==> src/rtl/cgra_lsu_arbiter.sv <==
// Load/store arbiter between the CGRA tile array and one OBI-style memory port.
// Tiles are served one transaction at a time in round-robin order. Each transaction
// completes with a one-cycle Grant pulse, and loads also get a Valid pulse with the data.
module cgra_lsu_arbiter #(
  parameter int NB_TILES = 16,
  parameter int AWIDTH   = 32,
  parameter int DWIDTH   = 32
) (
  input  logic                         Clk,
  input  logic                         Reset,
  input  logic [NB_TILES-1:0]          Tile_Req_I,
  input  logic [NB_TILES-1:0]          Tile_Load_I,
  input  logic [NB_TILES*AWIDTH-1:0]   Tile_Addr_I,
  input  logic [NB_TILES*DWIDTH-1:0]   Tile_Wdata_I,
  output logic [NB_TILES-1:0]          Tile_Grant_O,
  output logic [NB_TILES-1:0]          Tile_Valid_O,
  output logic [DWIDTH-1:0]            Tile_Rdata_O,
  output logic                         Mem_Req_O,
  input  logic                         Mem_Gnt_I,
  output logic [AWIDTH-1:0]            Mem_Addr_O,
  output logic                         Mem_We_O,
  output logic [3:0]                   Mem_Be_O,
  output logic [DWIDTH-1:0]            Mem_Wdata_O,
  input  logic                         Mem_Rvalid_I,
  input  logic [DWIDTH-1:0]            Mem_Rdata_I,
  output logic                         Busy_O,
  output logic                         Misalign_O
);

  // state     | meaning
  // IDLE      | arbitrate among requesting tiles, latch the winner's access
  // ADDR      | memory request held until Mem_Gnt_I
  // RESP_WAIT | waiting for Mem_Rvalid_I (loads and stores alike)
  // DONE      | Grant (and Valid for loads) pulse, advance round-robin pointer

  localparam int IDXW = (NB_TILES > 1) ? $clog2(NB_TILES) : 1;

  typedef enum logic [1:0] {IDLE, ADDR, RESP_WAIT, DONE} state_t;

  state_t              state_q;
  logic [IDXW-1:0]     rr_ptr_q;
  logic [IDXW-1:0]     idx_q;
  logic                load_q;
  logic                we_q;
  logic [AWIDTH-1:0]   addr_q;
  logic [DWIDTH-1:0]   wdata_q;
  logic                mem_req_q;
  logic [NB_TILES-1:0] grant_q;
  logic [NB_TILES-1:0] valid_q;
  logic [DWIDTH-1:0]   rdata_q;
  logic                misalign_q;

  logic [AWIDTH-1:0]   tile_addr  [NB_TILES];
  logic [DWIDTH-1:0]   tile_wdata [NB_TILES];
  logic                win_found;
  logic [IDXW-1:0]     win_idx;
  int                  cand;

  // Unpack the flat per-tile buses so the winner can be selected by index.
  for (genvar g = 0; g < NB_TILES; g++) begin : g_unpack
    assign tile_addr[g]  = Tile_Addr_I[g*AWIDTH +: AWIDTH];
    assign tile_wdata[g] = Tile_Wdata_I[g*DWIDTH +: DWIDTH];
  end

  // Round-robin search: first requester at or after rr_ptr, wrapping to 0.
  always_comb begin
    win_found = 1'b0;
    win_idx   = '0;
    cand      = 0;
    for (int k = 0; k < NB_TILES; k++) begin
      cand = int'(rr_ptr_q) + k;
      if (cand >= NB_TILES) cand = cand - NB_TILES;
      if (!win_found && Tile_Req_I[cand]) begin
        win_found = 1'b1;
        win_idx   = IDXW'(cand);
      end
    end
  end

  // Transaction sequencer; every outward-facing signal is registered here.
  always_ff @(posedge Clk or negedge Reset) begin
    if (!Reset) begin
      state_q    <= IDLE;
      rr_ptr_q   <= '0;
      idx_q      <= '0;
      load_q     <= 1'b0;
      we_q       <= 1'b0;
      addr_q     <= '0;
      wdata_q    <= '0;
      mem_req_q  <= 1'b0;
      grant_q    <= '0;
      valid_q    <= '0;
      rdata_q    <= '0;
      misalign_q <= 1'b0;
    end else begin
      grant_q <= '0;
      valid_q <= '0;
      case (state_q)
        IDLE: begin
          if (win_found) begin
            idx_q     <= win_idx;
            load_q    <= Tile_Load_I[win_idx];
            we_q      <= ~Tile_Load_I[win_idx];
            addr_q    <= tile_addr[win_idx];
            wdata_q   <= tile_wdata[win_idx];
            mem_req_q <= 1'b1;
            // Registered on entry so the flag is already up during the ADDR cycle.
            if (tile_addr[win_idx][1:0] != 2'b00) misalign_q <= 1'b1;
            state_q   <= ADDR;
          end
        end
        ADDR: begin
          // A response arriving here is a protocol violation and is ignored.
          if (Mem_Gnt_I) begin
            mem_req_q <= 1'b0;
            state_q   <= RESP_WAIT;
          end
        end
        RESP_WAIT: begin
          if (Mem_Rvalid_I) begin
            if (load_q) rdata_q <= Mem_Rdata_I;
            grant_q[idx_q] <= 1'b1;
            valid_q[idx_q] <= load_q;
            state_q        <= DONE;
          end
        end
        DONE: begin
          rr_ptr_q <= (idx_q == IDXW'(NB_TILES - 1)) ? '0 : idx_q + IDXW'(1);
          state_q  <= IDLE;
        end
        default: state_q <= IDLE;
      endcase
    end
  end

  assign Tile_Grant_O = grant_q;
  assign Tile_Valid_O = valid_q;
  assign Tile_Rdata_O = rdata_q;
  assign Mem_Req_O    = mem_req_q;
  assign Mem_Addr_O   = {addr_q[AWIDTH-1:2], 2'b00};
  assign Mem_We_O     = we_q;
  // Full-word accesses only; enables are shown whenever a request is on the port.
  assign Mem_Be_O     = mem_req_q ? 4'hF : 4'h0;
  assign Mem_Wdata_O  = wdata_q;
  assign Busy_O       = (state_q != IDLE);
  assign Misalign_O   = misalign_q;

endmodule

==> config.mk <==
export PLATFORM = asap7
export DESIGN_NAME = cgra_lsu_arbiter
export DESIGN_NICKNAME = d
export VERILOG_FILES = /design/src/rtl/cgra_lsu_arbiter.sv
export SDC_FILE = /design/constraint.sdc
export NUM_CORES = 1
export LEC_CHECK = 0
export BUFFER_PORTS_ARGS = -buffer_cell BUFx2_ASAP7_75t_R
export CORE_AREA = 1 1 40.6 40.8
export CORNER = BC
export CTS_CLUSTER_SIZE = 10
export DETAILED_ROUTE_END_ITERATION = 7
export DIE_AREA = 0 0 41.6 41.8
export GPL_TIMING_DRIVEN = 0
export PLACE_DENSITY_LB_ADDON = 0.08
export SLEW_MARGIN = 20
export SYNTH_ARGS = -nofsm -noshare
export SYNTH_HDL_FRONTEND = slang
export SYNTH_SLANG_ARGS = --single-unit
==> constraint.sdc <==
# times in ps, capacitances in fF
create_clock -name Clk -period 1215 [get_ports Clk]
set_clock_uncertainty 10 [all_clocks]
set_input_delay 0 -clock Clk [delete_from_list [all_inputs] [get_ports Clk]]
set_output_delay 0 -clock Clk [all_outputs]
set_load 5 [all_outputs]
==> flow_summary.ini, run 1 <==
[placement]
place.gp.congestion = 0.639
port-buffer-count = 1225
place_inst = 4187
dp_hpwl_um = 18600

[detailed_routing]
drt_wl_total_um = 22200
via_per_inst = 7.40
drt_iter0_markers = 719
firstDrtPassIters = 7
dr_wl_m4_um = 2390
wl_per_cell_um = 4.25
routed-via-count = 38600
drtAntennaViolNets = 0
remaining_drc_errors = 0
drt-m2-wl_um = 8440
m3_length_um = 9420

[timing]
slew_viol_final = 0
rsz0062_at_grt = no
period_share_pct = 52.4
setup_viol = 0
fmaxAchievable_ghz = 1.57
setup-tns-final_ps = 0
worstMarginPinSlew_ps = 158
slew-limit-headroom_pct = 50.6
finalHoldViolCount = 0
fin_crit_ps = 637

[die]
rows = 147
ios = 1228
die_area_um2 = 1740
coreArea_um2 = 1570
die_h_um = 41.8
die_w_um = 41.6
initial_core_util_pct = 18.9

[job]
maxCapViolCount = 0

[critical_path]
path_max_fanout = 10
cp-start-kind = register
worstPathArrival_ps = 676
critPathCaptureType = register
cpPeakStageDelay_ps = 55
r2r_setup_slack_ps = 578
slowest_stage = DFFASRHQNx1
required_ps = 1254
path_cells = BUFx2 > NAND2x1 > OA211x2 > AOI211x1 > OR3x1 > AOI22x1 > BUFx2 > AND4x1 > OR4x1 > OA21x2 > BUFx2 > NOR2x2 > BUFx2 > BUFx2 > AOI211x1 > BUFx2 > OR3x1 > BUFx2 > OAI21x1 > BUFx2 > OA222x2 > BUFx2 > BUFx2 > BUFx2
critPathMostFrequentCell = BUFx2
cp_num_buf_inv = 11
worstSetupPathType = reg -> reg
critical-path-top-delay-family = buffers and inverters

[finish]
antenna_cells = 0
syn_to_final_growth_pct = 63.4
layout-drive-gt1-share_pct = 66.4
nNetsFinal = 5922
nFillCells = 8748
fin_cells = 5211

[synthesis]
ys.flop_type = DFFASRHQNx1
synth_area_um2 = 297
yosys_warnings = 1
synthDistinctLibCells = 42
async_reset_ff_share_pct = 100
ys_top_cells_by_area = DFFASRHQNx1 (18%), AOI211x1 (12%), OA21x2 (9.8%)
yosys-top-cells-count = NAND2x1 (295), OA21x2 (286), BUFx2 (244)
syn_inst = 2451
synth-seq-area-share_pct = 17.9
ys_ff_latch = 140
yosysMostFrequentCell = NAND2x1
synth_top_area_cell = DFFASRHQNx1
synth.avg_cell_area_um2 = 0.121
synth_top_area_share_pct = 17.9

[global_routing]
grt_pass1_wl_um = 28500
track_usage_pct = 14.7
grt_pass1_vias = 35100
grt.overflow.total = 0
grt_max_degree = 52

[cts]
cts_buffer_depth = 2
h-tree-depth = 4
cts-root-buf = BUFx8
cts_buffers = 17
clk_latency_ps = 67
cts_tree = built
clock-sinks = 140
clk_pin_slew_ps = 12
cts_setup_buffers = 0

[worst_hold_path]
hold_class = in -> reg

[run_status]
status = finished clean
-- kinds of logic (layout without fill, tap and decap cells) --
logic type             Yosys count  after routing  share of synthesized area [%]
AO/OA/AOI/OAI                 1127           1127                           49.9
AND/OR/NAND/NOR                726            726                           21.9
buffers and inverters          440           2692                           9.37
flip-flops                     140            140                           17.9
XOR/XNOR                        16             16                          0.865
other                            2            142                         0.0295
-- timing repair --
item	in CTS	in global routing
hold buffers	850	142
resized for setup	0	0
endpoints found under the hold margin	272	25
setup endpoints to repair	0	0
-- routing by layer --
layer	part of all wire (%)	global-route usage (%)
M6	0.045	0.0644
M7	0.014	0
M3	43	26.8
M2	38	31.7
M5	8.5	7.74
M4	11	6.63
-- cell usage in the layout (no fill, tap or decap), drive strengths merged, types with 4 or more instances in the layout --
| cell | instances |
|---|---|
| NOR2 | 48 |
| AO33 | 62 |
| OR3 | 123 |
| TIEHI | 140 |
| OA211 | 46 |
| AND2 | 184 |
| OR2 | 16 |
| DFFASRHQN | 140 |
| CKINVDC | 6 |
| AOI211 | 201 |
| AO211 | 7 |
| OA222 | 62 |
| OA21 | 286 |
| OAI21 | 73 |
| NOR3 | 6 |
| NAND2 | 295 |
| NAND3 | 6 |
| AND5 | 5 |
| AO21 | 114 |
| AND3 | 21 |
| OR4 | 11 |
| AOI221 | 62 |
| AOI21 | 191 |
| XNOR2 | 14 |
| BUF | 2513 |
| AND4 | 10 |
| OA33 | 5 |
| AOI22 | 4 |
| INV | 173 |
| AO221 | 6 |
-- worst reg2reg max path: stages (launching register included) --
cell,delay [ps]
DFFASRHQNx1,55
BUFx2,36
NAND2x1,18
OA211x2,32
AOI211x1,20
OR3x1,27
AOI22x1,15
BUFx2,27
AND4x1,24
OR4x1,29
OA21x2,14
BUFx2,27
NOR2x2,30
BUFx2,41
BUFx2,49
AOI211x1,30
BUFx2,19
OR3x1,19
BUFx2,15
OAI21x1,5
BUFx2,16
OA222x2,24
BUFx2,13
BUFx2,12
BUFx2,12
-- final timing paths --
path,depth (start not counted),startpoint,to
max,24,rr_ptr_q[1],addr_q[11]
min,7,Tile_Wdata_I[33],Mem_Wdata_O[1]
max reg2reg,24,rr_ptr_q[1],addr_q[11]
min reg2reg,2,Mem_We_O,Mem_We_O
max in group asynchronous,11,Reset,Tile_Rdata_O[0]
min in group asynchronous,9,Reset,Mem_Wdata_O[13]
-- per-stage QoR --
stage | worst slack (ps) | hold WS (ps) | utilization, % | area (um^2)
after global placement | 633 | 4.93 | 25.7 | 403
after global routing | 548 | -0.743 | 30.9 | 485
after CTS | 575 | -28.8 | 30.2 | 474
final | 578 | 4.23 | 30.9 | 485
after floorplan | 754 | -26.9 | - | 303
after detailed placement | 635 | -9.42 | 25.7 | 404
-- layout make-up --
cell class                      count  area [um^2]  area share, %
Multi-Input combinational cell   1869          216           44.5
Timing Repair Buffer             2220          163           33.6
Sequential cell                   140         53.1           11.0
Buffer                            273         20.5           4.22
Tap cell                          368         10.7           2.21
Inverter                          167         7.32           1.51
Tie cell                          142         6.21           1.28
Clock buffer                       20         5.95           1.23
Clock inverter                     12         2.64          0.545
-- registers in the layout (all words and copies together) (netlist names), 2 cells and up --
| signal | flops |
|---|---|
| Tile_Rdata_O | 32 |
| Tile_Grant_O | 16 |
| addr_q | 30 |
| idx_q | 4 |
| rr_ptr_q | 4 |
| Mem_Wdata_O | 32 |
| state_q | 2 |
| Tile_Valid_O | 16 |
Power of run 1 is left out: the tool's default activity adds up to more than one toggle a clock period on the data nets, which glitch-free logic cannot reach.
==> run 2: changes to the inputs <==
- clock period: 1215 -> 650 ps (I/O delays scaled with it)
==> flow_summary.ini, run 2 (synthesized netlist as in run 1, its figures left out) <==
[run_status]
status = finished clean

[critical_path]
required_ps = 693
worstPathArrival_ps = 676
path_max_fanout = 10
cpPeakStageDelay_ps = 56
cp_num_buf_inv = 11
reg2reg_depth = 24
slowest_stage = DFFASRHQNx1
worstSetupPathType = reg -> reg
critPathMostFrequentCell = BUFx2
path_cells = BUFx2 > NAND2x1 > OA21x2 > AOI211x1 > OR3x1 > AOI22x1 > BUFx2 > AND5x1 > AO211x2 > AO221x1 > BUFx3 > BUFx2 > BUFx2 > OA21x2 > AOI21x1 > BUFx2 > AO21x1 > BUFx2 > OAI21x1 > BUFx2 > OA222x2 > BUFx2 > BUFx2 > BUFx2
r2r-start = rr_ptr_q[1]
reg2reg_to = Mem_Wdata_O[9]
critPathCaptureType = register
r2r_setup_slack_ps = 17
cp-start-kind = register
critical-path-top-delay-family = buffers and inverters

[cts]
clk_latency_ps = 67
cts_buffer_depth = 2
cts-root-buf = BUFx8
h-tree-depth = 4
clock-sinks = 140
cts_buffers = 17
cts_tree = built
clk_pin_slew_ps = 12

[worst_hold_path]
holdPathStages = 7
min_to = addr_q[29]
hold_class = in -> reg
worstHoldStart = Tile_Addr_I[61]

[finish]
antenna_cells = 0
layout-drive-gt1-share_pct = 66.4
layout_common_cells = BUFx2 (2453), NAND2x1 (295), OA21x2 (286), AOI211x1 (201), AOI21x1 (191)
nNetsFinal = 5924
syn_to_final_growth_pct = 63.5
nFillCells = 8741
final_common_cell = BUFx2

[placement]
place.gp.congestion = 0.639
port-buffer-count = 1225
dp_hpwl_um = 18600

[timing]
rsz0062_at_grt = no
slew_viol_final = 0
slew-limit-headroom_pct = 53.0
fin_crit_ps = 633
setup_viol = 0
worstMarginPinSlew_ps = 150
period_share_pct = 97.4
finalHoldViolCount = 0
setup-tns-final_ps = 0
fmaxAchievable_ghz = 1.58

[global_routing]
grt_pass1_wl_um = 28500
grt.overflow.total = 0
grt_max_degree = 52
grt_pass1_vias = 35100
track_usage_pct = 14.7

[detailed_routing]
wl_per_cell_um = 4.25
drt_wl_total_um = 22100
drtAntennaViolNets = 0
via_per_inst = 7.39
firstDrtPassIters = 6
drt_iter0_markers = 772
remaining_drc_errors = 0
routed-via-count = 38500

[die]
die_w_um = 41.6
die_area_um2 = 1740
initial_core_util_pct = 18.9
coreArea_um2 = 1570
rows = 147
die_h_um = 41.8
ios = 1228

[job]
maxCapViolCount = 0
## run 2: cell count changes in the layout (fill, tap and decap cells not counted), sizes merged
cell | before | now
BUF | 2513 | 2515
## run 2: through the flow
stage               cells  hold slack (ps)  area, um^2  worst slack [ps]  util (%)
finish               5213             3.68         485              16.8      30.9
global route         5213           -0.743         485             0.132      30.9
CTS                  5069            -28.8         474              9.85      30.2
detailed placement   4187            -9.42         404              70.2      25.7
global placement     4184             4.93         403              68.1      25.7
floorplan            2591            -26.9         303               189         -
## run 2: worst max path at each step
stage | startpoint | to | slack, ps | depth (start not counted)
2_1_floorplan | rr_ptr_q[1] | Mem_Wdata_O[29] | 189 | 18
5_1_grt | rr_ptr_q[1] | addr_q[6] | 0.1 | 24
3_3_place_gp | rr_ptr_q[1] | addr_q[7] | 68 | 17
3_5_place_dp | rr_ptr_q[1] | addr_q[12] | 70 | 18
4_1_cts | rr_ptr_q[1] | addr_q[11] | 10 | 24
6_report | rr_ptr_q[1] | Mem_Wdata_O[9] | 17 | 24
## run 2: worst min-delay path, delay by kind of cell
| kind | cells | cell delay [ps] |
|---|---|---|
| compound gates | 3 | 41 |
| buf+inv | 4 | 51 |
## run 2: area by class of cell
class,count,area [um^2],area share (%)
tie,142,6.21,1.28
clock inverter,12,2.64,0.544
clock buffer,20,5.95,1.23
buffer,273,20.6,4.24
inverter,167,7.32,1.51
tap,368,10.7,2.21
sequential,140,53.1,10.9
timing repair buffer,2222,163,33.6
multi-input combinational,1869,216,44.5
## run 2: repair_timing
item,CTS,global route
setup buffers,0,2
hold endpoints to repair,272,25
endpoints found under the setup margin,0,15
resized for setup,0,7
hold buffers,850,142
## run 2: per-layer routing
| metal | routed length [um] | up-vias | track usage, % |
|---|---|---|---|
| M7 | 3 | - | 0 |
| M6 | 10 | 6 | 0.0644 |
| M5 | 1890 | 4 | 7.74 |
| M4 | 2350 | 786 | 6.63 |
| M3 | 9420 | 2749 | 26.8 |
| M2 | 8470 | 21300 | 31.7 |
| M1 | - | 13700 | - |
Power of run 2 is left out for the same reason.
